### config.mk
export PLATFORM = asap7
export DESIGN_NAME = timing_check_monitor
export DESIGN_NICKNAME = d
export VERILOG_FILES = /design/src/rtl/timing_check_pkg.sv /design/src/rtl/tc_edge_sampler.sv /design/src/rtl/timing_check_monitor.sv
export SDC_FILE = /design/constraint.sdc
export NUM_CORES = 1
export LEC_CHECK = 0
export ABC_AREA = 0
export BUFFER_PORTS_ARGS = -buffer_cell BUFx3_ASAP7_75t_R
export CAP_MARGIN = 10
export CORE_MARGIN = 1
export CORE_UTILIZATION = 30
export CORNER = BC
export DETAILED_ROUTE_END_ITERATION = 7
export PLACE_DENSITY = 0.58
export SYNTH_ARGS = -nofsm -noshare
export SYNTH_HDL_FRONTEND = slang
export SYNTH_SLANG_ARGS = --single-unit
### constraint.sdc
# times in ps, capacitances in fF
create_clock -name clk -period 930 [get_ports clk]
set_input_delay 186 -clock clk [delete_from_list [all_inputs] [get_ports clk]]
set_output_delay 186 -clock clk [all_outputs]
set_load 0.5 [all_outputs]
### src/rtl/timing_check_pkg.sv
// timing_check_pkg: shared types and helpers for the timing check monitor.
//   viol_kind_e   - violation kinds, also the bit indices of viol_sticky
//   hold_state_e  - hold window FSM states
//   width_state_e - high-phase width FSM states
//   sat_inc       - saturating add of a small step to a counter value
package timing_check_pkg;
  typedef enum logic [1:0] {V_SETUP = 2'd0, V_HOLD = 2'd1, V_WIDTH = 2'd2} viol_kind_e;
  typedef enum logic {H_IDLE, H_WIN} hold_state_e;
  typedef enum logic {W_LOW, W_HIGH} width_state_e;
  function automatic logic [31:0] sat_inc(input logic [31:0] v, input logic [31:0] step, input logic [31:0] max);
    return (v + step > max) ? max : v + step;
  endfunction
endpackage

### src/rtl/tc_edge_sampler.sv
// tc_edge_sampler: two-flop synchronizer plus history flop with edge detect.
//   clk  - sampling clock
//   rst  - asynchronous active-low reset
//   pin  - asynchronous input pin
//   lvl  - synchronized level (s2)
//   rise - s2 rose relative to s3
//   fall - s2 fell relative to s3
//   any  - s2 differs from s3
module tc_edge_sampler (
  input  logic clk,
  input  logic rst,
  input  logic pin,
  output logic lvl,
  output logic rise,
  output logic fall,
  output logic any
);
  logic s1, s2, s3;
  always_ff @(posedge clk or negedge rst)
    if (!rst) {s1, s2, s3} <= '0;
    else {s1, s2, s3} <= {pin, s1, s2};
  assign lvl  = s2;
  assign rise = s2 & ~s3;
  assign fall = ~s2 & s3;
  assign any  = s2 ^ s3;
endmodule

### src/rtl/timing_check_monitor.sv
// timing_check_monitor: setup, hold and min-pulse-width checker sampled on clk.
//   clk, rst          - sampling clock, asynchronous active-low reset
//   mon_clk, mon_d    - monitored clock and data pins
//   cond              - check enable, sampled alongside the pins
//   clr               - synchronous clear of viol_sticky and viol_count
//   setup_viol, hold_viol, width_viol - one-cycle violation pulses
//   notifier          - toggles once per cycle with any violation
//   viol_sticky       - sticky {width, hold, setup} flags
//   viol_count        - saturating total of violations
module timing_check_monitor
  import timing_check_pkg::*;
#(
  parameter int unsigned SETUP_TICKS = 4,
  parameter int unsigned HOLD_TICKS  = 2,
  parameter int unsigned MIN_WIDTH   = 10,
  parameter int unsigned CW          = 8
) (
  input  logic          clk,
  input  logic          rst,
  input  logic          mon_clk,
  input  logic          mon_d,
  input  logic          cond,
  input  logic          clr,
  output logic          setup_viol,
  output logic          hold_viol,
  output logic          width_viol,
  output logic          notifier,
  output logic [2:0]    viol_sticky,
  output logic [CW-1:0] viol_count
);
  localparam logic [CW-1:0] CNT_MAX = '1;
  localparam logic [CW-1:0] SETUP_L = CW'(SETUP_TICKS);
  localparam logic [CW-1:0] HOLD_L  = CW'(HOLD_TICKS);
  logic mc_lvl, mc_rise, mc_fall, mc_any;
  logic d_lvl, d_rise, d_fall, d_any;
  logic c_lvl, c_rise, c_fall, c_any;
  logic unused_edges;
  tc_edge_sampler u_clk (.clk(clk), .rst(rst), .pin(mon_clk), .lvl(mc_lvl), .rise(mc_rise), .fall(mc_fall), .any(mc_any));
  tc_edge_sampler u_d   (.clk(clk), .rst(rst), .pin(mon_d),   .lvl(d_lvl),  .rise(d_rise),  .fall(d_fall),  .any(d_any));
  tc_edge_sampler u_c   (.clk(clk), .rst(rst), .pin(cond),    .lvl(c_lvl),  .rise(c_rise),  .fall(c_fall),  .any(c_any));
  assign unused_edges = ^{mc_lvl, mc_any, d_lvl, d_rise, d_fall, c_rise, c_fall, c_any};
  logic [CW-1:0] since_d, hold_cnt, hold_cnt_nx, hi_cnt, hi_cnt_nx;
  hold_state_e   hold_st, hold_nx;
  width_state_e  width_st, width_nx;
  logic          check_clk, setup_hit, hold_hit, width_hit;
  logic [2:0]    hits;
  assign check_clk = mc_rise & c_lvl;
  // A data edge on the clock edge itself reads as since_d == 0.
  assign setup_hit = check_clk & (d_any | (since_d < SETUP_L));
  // A qualifying posedge (re)opens the window and takes priority over a
  // coincident data edge, which is a setup matter only.
  always_comb begin
    hold_nx = hold_st;
    hold_cnt_nx = hold_cnt;
    hold_hit = 1'b0;
    if (check_clk) begin
      hold_nx = H_WIN;
      hold_cnt_nx = '0;
    end else if (hold_st == H_WIN) begin
      hold_cnt_nx = hold_cnt + 1'b1;
      if (d_any && hold_cnt < HOLD_L) begin
        hold_hit = 1'b1;
        hold_nx = H_IDLE;
      end else if (hold_cnt_nx >= HOLD_L) hold_nx = H_IDLE;
    end
  end
  // hi_cnt + 1 equals the number of sampled cycles with s3 high.
  always_comb begin
    width_nx = width_st;
    hi_cnt_nx = hi_cnt;
    width_hit = 1'b0;
    if (width_st == W_LOW) begin
      if (mc_rise) begin
        width_nx = W_HIGH;
        hi_cnt_nx = '0;
      end
    end else if (mc_fall) begin
      width_nx = W_LOW;
      width_hit = c_lvl && (32'(hi_cnt) + 32'd1 < MIN_WIDTH);
    end else hi_cnt_nx = CW'(sat_inc(32'(hi_cnt), 32'd1, 32'(CNT_MAX)));
  end
  always_comb begin
    hits = '0;
    hits[V_SETUP] = setup_hit;
    hits[V_HOLD]  = hold_hit;
    hits[V_WIDTH] = width_hit;
  end
  always_ff @(posedge clk or negedge rst)
    if (!rst) begin
      since_d <= '1;
      hold_st <= H_IDLE;
      hold_cnt <= '0;
      width_st <= W_LOW;
      hi_cnt <= '0;
      setup_viol <= 1'b0;
      hold_viol <= 1'b0;
      width_viol <= 1'b0;
      notifier <= 1'b0;
      viol_sticky <= '0;
      viol_count <= '0;
    end else begin
      since_d <= d_any ? '0 : CW'(sat_inc(32'(since_d), 32'd1, 32'(CNT_MAX)));
      hold_st <= hold_nx;
      hold_cnt <= hold_cnt_nx;
      width_st <= width_nx;
      hi_cnt <= hi_cnt_nx;
      setup_viol <= hits[V_SETUP];
      hold_viol <= hits[V_HOLD];
      width_viol <= hits[V_WIDTH];
      notifier <= notifier ^ (|hits);
      viol_sticky <= clr ? '0 : viol_sticky | hits;
      viol_count <= clr ? '0 : CW'(sat_inc(32'(viol_count), 32'($countones(hits)), 32'(CNT_MAX)));
    end
endmodule

Word-level counts from Yosys, hierarchy flattened --
Cells that the tools add are included.
Word-level totals: bits in registers 49, input port bits 6, word-level logic and storage cells 72
Operators by class: bitwise gates (word level) 10, add/sub/neg operators 6, magnitude comparators 7, muxes and demuxes 23, equal/unequal tests 1, reductions and logical operators 6
Operator list (count):
- two-way mux 8 bit | 10
- > comparator 9 x 8 -> 1 bit, second input constant | 3
- adder 8 x 1 -> 9 bit, second input constant | 2
- two-way mux 1 bit | 12
- adder 8 x 3 -> 9 bit | 1
- < comparator 9 x 4 -> 1 bit, second input constant | 1
- adder 8 x 1 -> 8 bit, second input constant | 1
- >= comparator 8 x 2 -> 1 bit, second input constant | 1
- < comparator 8 x 2 -> 1 bit, second input constant | 1
- < comparator 8 x 3 -> 1 bit, second input constant | 1
- bitwise AND 1 bit | 4
- nonzero test 2 bit | 2
- adder 2 x 1 -> 3 bit | 1
- two-way mux 3 bit | 1
- OR 3 bit | 1
- OR reduction 3 bit | 1
- adder 1 x 1 -> 2 bit | 1
- logical AND 1 bit | 2
- != test 2 bit, second input constant | 1
- inverter 1 bit | 2
- AND reduction 2 bit | 1
- bitwise XOR 1 bit | 2
- OR 1 bit | 1

Depth between registers and ports, before layout --
Gate-level depths: netlist of run 1.
depth after elaboration 11, mapped depth 15, gate-level depth less buffers 13

By module --
A second synthesis of run 1 with hierarchy kept.
Second synthesis, totals: cells, all modules 236, area total of the unflattened synthesis 36.435 um^2
Modules (own cells, without submodules):
- timing_check_monitor | seq. area each 15.542 um^2, cells an instance 209, instances 1, area an instance 31.274 um^2
- tc_edge_sampler | seq. area each 1.137 um^2, cells an instance 9, instances 3, area an instance 1.720 um^2

Least setup slack after synthesis of run 1 --
No wires, ideal clock.
path kind register to register, from register hi_cnt[0], to register viol_count[1], setup time 15.2 ps, data required time 914.8 ps, data arrival time 337.7 ps, buffers on the path 2, slack 577.1 ps, clock period less this slack 352.9 ps, stages on the path, launching flop included 15, cell sequence DFFASRHQNx1 -> BUFx6f -> OR5x1 -> AND5x1 -> AND2x2 -> FAx1 -> INVx1 -> NAND2x1 -> FAx1 -> INVx1 -> OR4x1 -> OR2x2 -> OR3x1 -> BUFx2 -> AOI21x1
On the way: longest elaborated chain between the ends 10
RTL lines:
- from (decl) | RTL line timing_check_monitor.sv:42 | logic [CW-1:0] since_d, hold_cnt, hold_cnt_nx, hi_cnt, hi_cnt_nx;
- from (signal assigned) | RTL line timing_check_monitor.sv:106 | hi_cnt <= hi_cnt_nx;
- adder 8 x 1 -> 9 bit *
- < comparator 9 x 4 -> 1 bit * | RTL line timing_check_monitor.sv:79 | width_hit = c_lvl && (32'(hi_cnt) + 32'd1 < MIN_WIDTH);
- logical AND 1 bit * | RTL line timing_check_monitor.sv:79
- two-way mux 1 bit * | RTL line timing_check_monitor.sv:77 | end else if (mc_fall) begin
- two-way mux 1 bit * | RTL line timing_check_monitor.sv:72 | if (width_st == W_LOW) begin
- named net width_hit | RTL line timing_check_monitor.sv:45 | logic check_clk, setup_hit, hold_hit, width_hit;
- adder 2 x 1 -> 3 bit (not written as such) * | RTL line timing_check_monitor.sv:112 | viol_count <= clr ? '0 : CW'(sat_inc(32'(viol_count), 32'($countones(hits)), 32'(CNT_MAX)));
- adder 8 x 3 -> 9 bit * | RTL line timing_check_pkg.sv:11 | return (v + step > max) ? max : v + step;
- > comparator 9 x 8 -> 1 bit | RTL line timing_check_pkg.sv:11
- two-way mux 8 bit * | RTL line timing_check_pkg.sv:11
- two-way mux 8 bit * | RTL line timing_check_monitor.sv:112
- to (signal assigned) | RTL line timing_check_monitor.sv:112
- to (decl) | RTL line timing_check_monitor.sv:29 | output logic [CW-1:0] viol_count
The timed path passes the listed nets; every way through them passes the cells marked *. A chain may end at the register's enable or synchronous reset.

Worst setup path in the final report of run 1 --
Same ends and word-level chain as after synthesis.

==> summary.txt, run 1 <==
Status
  • Status: finished clean

Yosys
  • #FFs+latches synth: approximately 50
  • Largest area contributor in the netlist: DFFASRHQNx1
  • Synth warn: 1
  • Sequential area share after synthesis: 0.5254
  • Async set or reset register ratio after synthesis: 1.000
  • Mean Syn Cell Area: 0.1537 sq um
  • Yosys cell types: 36
  • Synth Flop Type: DFFASRHQNx1
  • Synthesized area: 35.36 sq um
  • Synth area leaders: DFFASRHQNx1 (53%), INVx1 (4.8%), OA21x2 (4.0%)
  • Mapped Cells: between 200 and 250
  • Post-synth top area share: 0.5254

Clock tree
  • CTS tree: done
  • Worst-path clk slew: 21 ps
  • Post-cts resize count: 0
  • Clk sinks: 49
  • Largest buffer count on any clock path: 2
  • # Post-CTS Setup Buffers: 0
  • Worst skew pair latency: about 43 ps
  • # hold bufs at CTS: 0
  • Max H-tree Level: 2
  • CTS Buf Count: 5
  • CTS root buffer: BUFx4

Finish
  • Commonest cells after routing, fill and taps aside: DFFASRHQNx1 (49), TIEHIx1 (49), INVx1 (39)
  • Multi-input gate area: ~14 sq um
  • Ant. Diodes: 0
  • Share of post-route cells with drive strength above 1: 0.2500
  • Register area: ~19 sq um
  • Fin cells: 374
  • Layout area overhead: 17.61%
  • Final #Nets: 303
  • # fillers: around 530

Floorplan
  • Chip width: 12.86 um
  • Num ports: 21
  • Die height: 12.86 um
  • Initial Util: 0.3109
  • Die ar.: 165.3 sq um
  • FP Rows: 39
  • Core area: between 100 and 150 sq um

Pwr
  • Leakage power figure: 18.86 nW
  • Max IR drop VDD: 0.001179 V
  • Power per Cell Area: 3879 nW/um^2

Placed design
  • Final GP Congestion: roughly 0.54
  • Post-DP HPWL: 381.3 um
  • Dpl cells: ~370
  • Port Buffers: 20

Critical path
  • Worst setup EP type: flop
  • Crit path DAT: 407 ps
  • Setup crit start kind: flop
  • Setup CP Type: flop to flop
  • CP Max Fanout: 8
  • Critical Path RT: 960 ps

Timing
  • Setup_tns: 0 ps
  • Min Clock Period, post-route: 376.5 ps
  • Measured slew at the worst slew-check pin: 119.8 ps
  • Fin. max-slew vios: 0
  • Slew headroom: 0.6256
  • Final worst path period share: 0.4049
  • Fmax: 2656 MHz
  • Final hold violations: 0
  • Final-report setup violation count: 0
  • RSZ-0062 raised after global routing: no
  • Worst Skew: 3.039 ps

Drt
  • Vias per inst: 5.644
  • Post-route DRC: 0
  • Drt wl/cell: 1.393 um
  • Antenna Nets Post-Route: 0
  • DR vias: 2111
  • Final wirelength: between 500 and 600 um
  • First drt pass iteration count: 3
  • First-iteration detailed-routing DRC count: 68

Global routing
  • Largest net degree at the start of global routing: 50
  • Vias in the first global route: 2030
  • Global-route wire length before repair: a little over 900 um
  • GRT Residual Overflow: 0
  • GRT Util Overall: 0.04127

Job
  • MaxCap Viol Count: 0

Hold path
  • HP Class: flop to flop
## synthesized netlist by cell type, types with 2 or more instances
cell type	count
DFFASRHQNx1	49
INVx1	39
OA21x2	14
AND3x1	12
AO21x1	12
NAND2x1	12
OR3x1	11
XOR2x2	8
AOI21x1	7
BUFx2	7
OR4x1	7
OAI21x1	6
AND2x2	5
OR2x2	5
AND4x1	4
AO22x2	3
NOR2x1	3
OA211x2	3
XNOR2x2	3
AO22x1	2
BUFx3	2
FAx1	2
## logic make-up (layout without fill, tap and decap cells)
logic type / count (synthesis) / count (layout) / synth area share
buffers and inverters: 49 / 67 / 0.07175
and+or+nand+nor: 65 / 65 / 0.1728
xor gates and xnor gates: 12 / 12 / 0.05485
DFF: 49 / 49 / 0.5254
adders and majority gates: 3 / 3 / 0.01526
AOI/OAI and AO/OA: 51 / 51 / 0.1588
other: 1 / 49 / 0.001237
## where the power goes
part           internal, mW  total, mW  switching, mW  leakage, nW
clock network        0.0218     0.0487         0.0269        0.756
logic                0.0210     0.0390         0.0180         12.9
registers            0.0634     0.0736         0.0102         5.19
total                 0.106      0.161         0.0550         18.9
## worst paths after layout
check | from | endpoint | slack, ps | depth (start not counted)
min in group asynchronous | rst | u_c.s1 | 158 | 1
max in group asynchronous | rst | since_d[6] | 721 | 1
worst min-delay path | u_d.s1 | u_d.lvl | 31 | 1
worst max register to register | hi_cnt[0] | viol_count[1] | 553 | 13
worst min register to register | u_d.s1 | u_d.lvl | 31 | 1
worst max-delay path | hi_cnt[0] | viol_count[1] | 553 | 13
## area by class of cell
cell class | instances | share of cell area
flip-flops and latches | 49 | 0.4467
multi-input cells | 131 | 0.3415
inverters | 39 | 0.04102
repair buffers | 20 | 0.04208
clock buffers | 6 | 0.01788
clock inverters | 2 | 0.004558
well taps | 78 | 0.05470
tie cells | 49 | 0.05154
## flip-flops by register name, indices dropped and copies added (netlist names)
| name | count |
|---|---|
| u_c.s1 | 1 |
| width_st | 1 |
| u_clk.lvl | 1 |
| hold_st | 1 |
| hi_cnt | 8 |
| hold_viol | 1 |
| u_clk.s3 | 1 |
| u_d.s1 | 1 |
| u_clk.s1 | 1 |
| u_d.s3 | 1 |
| u_d.lvl | 1 |
| notifier | 1 |
| hold_cnt | 8 |
| width_viol | 1 |
| setup_viol | 1 |
| viol_count | 8 |
| u_c.lvl | 1 |
| since_d | 8 |
| viol_sticky | 3 |
## routing by layer
| metal | GRT usage | wire length (um) | vias to the layer above |
|---|---|---|---|
| M3 | 0.07479 | 242 | 72 |
| M1 | - | - | 831 |
| M2 | 0.1040 | 233 | 1195 |
| M6 | 0 | 0 | 0 |
| M5 | 0.01073 | 10 | 0 |
| M7 | 0 | 0 | - |
| M4 | 0.01402 | 34 | 13 |
## worst max-delay path, cell delays in order (launching register included)
cell and delay, ps:
DFFASRHQNx1 62, NOR3x1 28, OR3x1 24, AND5x1 21, AND2x2 19, FAx1 38
INVx1 15, NAND2x1 10, FAx1 27, INVx1 13, OR4x1 30, OR2x2 24
OR3x1 37, AOI21x1 13
## per-stage QoR
| stage | setup slack [ps] | hold WS (ps) | utilization | total power, mW | cell area (sq um) |
|---|---|---|---|---|---|
| after CTS | 553.5 | 31.59 | 0.3656 | 0.1630 | 41.58 |
| after global routing | 539.5 | 32.62 | 0.3656 | 0.1677 | 41.58 |
| final | 553.5 | 31.32 | 0.3656 | 0.1613 | 41.58 |
| after floorplan | 577.1 | 30.83 | - | 0.1078 | 37.46 |
| after global placement | 563.1 | 31.58 | 0.3574 | 0.1142 | 40.65 |
| after detailed placement | 557.0 | 31.38 | 0.3574 | 0.1146 | 40.65 |
Power figures use the tool's default switching activity.
==> run 2: changes to the inputs <==
--- a/config.mk
+++ b/config.mk
@@ -5,7 +5,7 @@
 export SDC_FILE = /design/constraint.sdc
 export NUM_CORES = 1
 export LEC_CHECK = 0
-export ABC_AREA = 0
+export ABC_AREA = 1
 export BUFFER_PORTS_ARGS = -buffer_cell BUFx3_ASAP7_75t_R
 export CAP_MARGIN = 10
 export CORE_MARGIN = 1
==> constraint.sdc (replaced) <==
# times in ps, capacitances in fF
create_clock -name clk -period 385 [get_ports clk]
set_input_delay 77 -clock clk [delete_from_list [all_inputs] [get_ports clk]]
set_output_delay 77 -clock clk [all_outputs]
set_load 0.5 [all_outputs]
==> summary.txt, run 2 <==
Status
  • Status: finished clean

Yosys
  • Sequential area share after synthesis: 0.4979 (-0.02751)
  • Synth area leaders: DFFASRHQNx1 (50%), INVx1 (5.7%), NAND2x1 (4.9%)
  • #FFs+latches synth: 49 (unchanged)
  • Post-synth top area share: 0.4979 (-0.02751)
  • Mean Syn Cell Area: 0.1529 sq um (-0.53%)
  • Async set or reset register ratio after synthesis: 1.000 (unchanged)
  • Synthesized area: 37.31 sq um (+5.5%)
  • Largest area contributor in the netlist: DFFASRHQNx1
  • Synth warn: 1 (unchanged)
  • Post-synth top cells: DFFASRHQNx1 (49), INVx1 (49), NAND2x1 (21)
  • Yosys cell types: 34 (-5.6%)
  • Synth Flop Type: DFFASRHQNx1
  • Mapped Cells: 244 (+6.1%)

Clock tree
  • CTS Buf Count: 5 (unchanged)
  • Worst skew pair latency: 43 ps (about the same)
  • CTS root buffer: BUFx4
  • # hold bufs at CTS: 0 (unchanged)
  • Worst-path clk slew: 21 ps (about the same)
  • Largest buffer count on any clock path: 2 (unchanged)
  • CTS tree: done
  • Max H-tree Level: 2 (unchanged)
  • Clk sinks: 49 (unchanged)

Hold path
  • HP Class: primary input to flop

Critical path
  • Reg-to-reg slack, setup: 16 ps (-538 ps)
  • Setup crit start kind: flop
  • Crit path DAT: 400 ps (-7 ps)
  • Critical Path RT: 416 ps (-544 ps)
  • CP Max Fanout: 5 (-3)
  • Worst setup EP type: flop
  • Setup CP Type: flop to flop

Floorplan
  • Chip width: 13.15 um (+2.3%)
  • Num ports: 21 (unchanged)
  • Die height: 13.15 um (+2.3%)
  • Core area: 123.1 sq um (+8.3%)
  • FP Rows: 41 (+5.1%)
  • Initial Util: 0.3030 (-0.007912)
  • Die ar.: 173.0 sq um (+4.7%)

Timing
  • Measured slew at the worst slew-check pin: 132.5 ps (+12.67 ps)
  • Final-report setup violation count: 0 (unchanged)
  • Fmax: 2709 MHz (+2.0%)
  • Final hold violations: 0 (unchanged)
  • Slew headroom: 0.5860 (-0.03960)
  • Worst Skew: 3.159 ps (+0.1209 ps)
  • Final worst path period share: 0.9588 (+0.5539)
  • Setup_tns: 0 ps (unchanged)
  • Fin. max-slew vios: 0 (unchanged)
  • Min Clock Period, post-route: 369.1 ps (-7.416 ps)
  • RSZ-0062 raised after global routing: no

Finish
  • Commonest cells after routing, fill and taps aside: INVx1 (49), DFFASRHQNx1 (49), TIEHIx1 (49)
  • Layout area overhead: 19.42%
  • Share of post-route cells with drive strength above 1: 0.2274 (-0.02259)
  • Final core occ: 0.3618 (-0.003813)
  • Final #Nets: 329 (+8.6%)
  • Ant. Diodes: 0 (unchanged)

Placed design
  • Port Buffers: 20 (unchanged)
  • Final GP Congestion: 0.5034 (-5.9%)
  • Post-DP HPWL: 418 um (+9.6%)

Job
  • MaxCap Viol Count: 0 (unchanged)

Global routing
  • Largest net degree at the start of global routing: 50 (unchanged)
  • M3 Usage GRT: 0.07974 (+0.004943)
  • Vias in the first global route: 2083 (+2.6%)
  • GRT Util Overall: 0.04178 (+0.0005170)
  • Global-route layer with the greatest usage: M2
  • Global-route wire length before repair: 966 um (+5.8%)
  • M2 Resource Use GR: 0.1029 (-0.001101)
  • GRT Residual Overflow: 0 (unchanged)
  • M4 global-route usage: 0.01340 (-0.0006165)

Drt
  • Antenna Nets Post-Route: 0 (unchanged)
  • Drt wl/cell: 1.397 um (+0.29%)
  • First-iteration detailed-routing DRC count: 32 (-53%)
  • First drt pass iteration count: 2 (-1)
  • DR vias: 2196 (+4.0%)
  • Post-route DRC: 0 (unchanged)
  • Vias per inst: 5.449 (-3.5%)
  • Final wirelength: 563 um (+8.1%)

Pwr
  • Power per Cell Area: 10340 nW/um^2 (+170%)
  • Leakage power figure: 20.55 nW (+9.0%)
  • Max IR drop VDD: 0.003760 V (+220%)
  • Total power: 460.6 uW (+190%)
run 2: routing by layer:
layer,vias up,routed length (um)
M1,860,-
M2,1247,246
M3,78,275
M4,11,34
M5,0,7
M6,0,0
M7,-,0
run 2: worst paths after layout:
check | from | endpoint | cells after the start
setup / recovery | hi_cnt[1] | viol_count[2] | 16
hold / removal | mon_clk | u_clk.s1 | 1
setup reg to reg | hi_cnt[1] | viol_count[2] | 16
hold reg to reg | u_d.s1 | u_d.lvl | 1
max in group asynchronous | rst | since_d[7] | 1
min in group asynchronous | rst | u_clk.s1 | 1
run 2: per-stage QoR:
stage,setup WS [ps],hold slack (ps),instances,cell area [sq um]
6_report,15.87,30.02,403,44.56
4_1_cts,12.36,29.01,402,44.47
3_5_place_dp,15.36,31.26,395,43.65
2_1_floorplan,25.63,30.83,292,39.41
5_1_grt,0.7727,28.02,403,44.56
3_3_place_gp,18.99,30.95,395,43.65
run 2: report_power, final:
part / leakage [nW] / internal (mW) / switching (mW)
sequential: 5.21 / 0.162 / 0.0260
clock: 0.658 / 0.0503 / 0.0610
combinational: 14.7 / 0.0746 / 0.0863
run 2: layout make-up:
cell class / count / area (sq um)
tie: 49 / 2.143
sequential: 49 / 18.57
inverter: 52 / 2.333
tap: 82 / 2.391
multi-input combinational: 140 / 16.20
clock inverter: 1 / 0.07290
fill: 583 / 78.59
clock buffer: 6 / 0.7436
timing repair buffer: 24 / 2.100
run 2: cells by family (layout without fill, tap and decap cells):
logic type               count (synthesis)  after routing  synth area share
XOR/XNOR                                17             17           0.07386
AO/OA/AOI/OAI                           55             55            0.1669
flip-flops                              49             49            0.4979
adder cells (fa/ha/maj)                  2              2           0.01094
other                                    1             49          0.001172
buffers and inverters                   54             83           0.06682
AND/OR/NAND/NOR                         66             66            0.1825
run 2: what timing repair did:
| item | CTS | global route |
|---|---|---|
| setup buffers | 0 | 1 |
| endpoints found under the setup margin | 0 | 5 |
| hold endpoints to repair | 0 | 0 |
| gates resized for setup | 0 | 0 |
run 2: critical path, stage by stage, from the launching register on:
cell,delay [ps]
DFFASRHQNx1,54
NOR2x2,18
NAND2x1,14
XOR2x2,28
NAND2x1,8
NAND2x1,11
OR2x2,18
INVx1,10
FAx1,39
INVx1,17
NAND2x1,10
FAx1,25
NAND2x1,14
NOR2x1,14
AND3x1,25
AND3x1,29
OA21x2,21
==> run 3: changes to the inputs <==
--- a/config.mk
+++ b/config.mk
@@ -12,7 +12,9 @@
 export CORE_UTILIZATION = 30
 export CORNER = BC
 export DETAILED_ROUTE_END_ITERATION = 7
+export GPL_TIMING_DRIVEN = 0
 export PLACE_DENSITY = 0.58
+export RECOVER_POWER = 50
 export SYNTH_ARGS = -nofsm -noshare
 export SYNTH_HDL_FRONTEND = slang
 export SYNTH_SLANG_ARGS = --single-unit
==> summary.txt, run 3 (synthesized netlist as in run 2, its figures left out) <==
Global routing
  • GRT Residual Overflow: 0 (unchanged)
  • Largest net degree at the start of global routing: 50 (unchanged)
  • GRT Util Overall: 0.04122 (-0.0005626)
  • Vias in the first global route: 2183 (+4.8%)
  • Global-route wire length before repair: 959 um (-0.72%)

Pwr
  • Leakage power figure: 21.00 nW (+2.2%)
  • Power per Cell Area: 10100 nW/um^2 (-2.3%)
  • Max IR drop VDD: 0.004193 V (+12%)

Clock tree
  • CTS tree: done
  • Max H-tree Level: 2 (unchanged)
  • CTS Buf Count: 5 (unchanged)
  • # hold bufs at CTS: 0 (unchanged)
  • Largest buffer count on any clock path: 2 (unchanged)
  • CTS root buffer: BUFx4
  • Worst skew pair latency: 44 ps (about the same)
  • Worst-path clk slew: 22 ps (about the same)
  • Clk sinks: 49 (unchanged)

Timing
  • Worst Hold Slack: 29.18 ps (-0.8379 ps)
  • Final hold violations: 0 (unchanged)
  • Measured slew at the worst slew-check pin: 173.0 ps (+40.48 ps)
  • RSZ-0062 raised after global routing: no
  • Final-report setup violation count: 0 (unchanged)
  • Final worst path period share: 0.9451 (-0.01371)
  • Min Clock Period, post-route: 363.9 ps (-5.278 ps)
  • Fin. max-slew vios: 0 (unchanged)
  • Worst Skew: 2.873 ps (-0.2861 ps)
  • Final Worst Setup Slack: 21.15 ps (+5.278 ps)
  • Slew headroom: 0.4595 (-0.1265)
  • Fmax: 2748 MHz (+1.5%)

Floorplan
  • Core area: 123.1 sq um (unchanged)
  • FP Rows: 41 (unchanged)
  • Initial Util: 0.3030 (unchanged)
  • Die ar.: 173.0 sq um (unchanged)
  • Num ports: 21 (unchanged)
  • Chip width: 13.15 um (unchanged)
  • Die height: 13.15 um (unchanged)

Critical path
  • Crit path DAT: 395 ps (-5 ps)
  • Reg-to-reg slack, setup: 21 ps (+5 ps)
  • Setup crit start kind: flop
  • Setup CP Type: flop to flop
  • Worst setup EP type: flop
  • CP Max Fanout: 5 (unchanged)
  • Largest stage delay, worst path: 52 ps (-2 ps)
  • Critical Path RT: 416 ps (about the same)
  • Worst path cell trace: NOR2x2 -> NAND2x2 -> NOR2x2 -> NAND3x1 -> NAND2x1 -> OR2x2 -> INVx1 -> FAx1 -> INVx1 -> NAND2x1 -> FAx1 -> NAND2x1 -> NOR2x1 -> AND3x1 -> AND3x2 -> OA21x2
  • CP most frequent cell: NAND2x1
  • Slowest CP cell: DFFASRHQNx1

Finish
  • Commonest cells after routing, fill and taps aside: INVx1 (49), DFFASRHQNx1 (49), TIEHIx1 (49)
  • # fillers: 610 (+4.6%)
  • Register area: 18.57 sq um (unchanged)
  • Layout area overhead: 20.24%
  • Multi-input gate area: 16.27 sq um (+0.45%)
  • Final #Nets: 333 (+1.2%)
  • Share of post-route cells with drive strength above 1: 0.2454 (+0.01798)
  • Final core occ: 0.3643 (+0.002486)
  • Ant. Diodes: 0 (unchanged)

Drt
  • First-iteration detailed-routing DRC count: 46 (+44%)
  • Post-route DRC: 0 (unchanged)
  • Antenna Nets Post-Route: 0 (unchanged)
  • DR vias: 2204 (+0.36%)
  • Drt wl/cell: 1.363 um (-2.5%)
  • Vias per inst: 5.402 (-0.87%)
  • First drt pass iteration count: 4 (+2)
  • Final wirelength: 556 um (-1.2%)

Placed design
  • Pre-CTS WS: -0.05834 ps (-15.42 ps)
  • Port Buffers: 20 (unchanged)
  • Final GP Congestion: 0.4944 (-1.8%)
  • Post-DP HPWL: 407.9 um (-2.4%)

Hold path
  • HP Class: primary input to flop

Status
  • Status: finished clean

Job
  • MaxCap Viol Count: 0 (unchanged)
run 3: metrics by stage:
| stage | power (mW) | TNS, ps | instances | cell area (sq um) |
|---|---|---|---|---|
| 6_report | 0.4531 | 0 | 408 | 44.86 |
| 5_1_grt | 0.4722 | 0 | 408 | 44.86 |
| 4_1_cts | 0.4565 | 0 | 404 | 44.50 |
| 3_5_place_dp | 0.3490 | -0.05834 | 394 | 43.55 |
| 3_3_place_gp | 0.3475 | 0 | 394 | 43.55 |
| 2_1_floorplan | 0.3239 | 0 | 292 | 39.41 |
run 3: timing repair:
item	CTS	global route
endpoints found under the setup margin	6	8
hold endpoints to repair	0	0
pin swaps	0	4
gates resized for setup	0	2
setup buffers	2	4
run 3: critical path: cells and delay by family, from the launching register on:
kind	cells	cell delay, ps
simple gates	11	194
fa+ha+maj	2	57
flops	1	52
buf+inv	2	26
compound gates	1	18
run 3: metal layers:
layer / routed length (um) / global-route usage
M2: 234 / 0.09577
M3: 271 / 0.08078
M4: 39 / 0.01567
M5: 10 / 0.009892
M6: 0 / 0
M7: 0 / 0
run 3: worst paths after layout:
check / start / to / depth (start not counted)
min reg2reg: u_d.s1 / u_d.lvl / 1
max: hi_cnt[1] / viol_count[2] / 16
max in group asynchronous: rst / since_d[1] / 1
max reg2reg: hi_cnt[1] / viol_count[2] / 16
min in group asynchronous: rst / hold_cnt[4] / 1
min: mon_d / u_d.s1 / 1
run 3: cell type report:
type,instances,share of cell area
multi-input combinational,140,0.3627
inverter,52,0.05200
buffer,2,0.003575
sequential,49,0.4140
tap,82,0.05330
clock inverter,3,0.005850
timing repair buffer,26,0.04940
tie,49,0.04777
clock buffer,5,0.01137
run 3: where the power goes:
group	switching (mW)	total [mW]	internal [mW]
registers	0.0254	0.188	0.162
logic	0.0863	0.162	0.0754
clock network	0.0669	0.104	0.0367
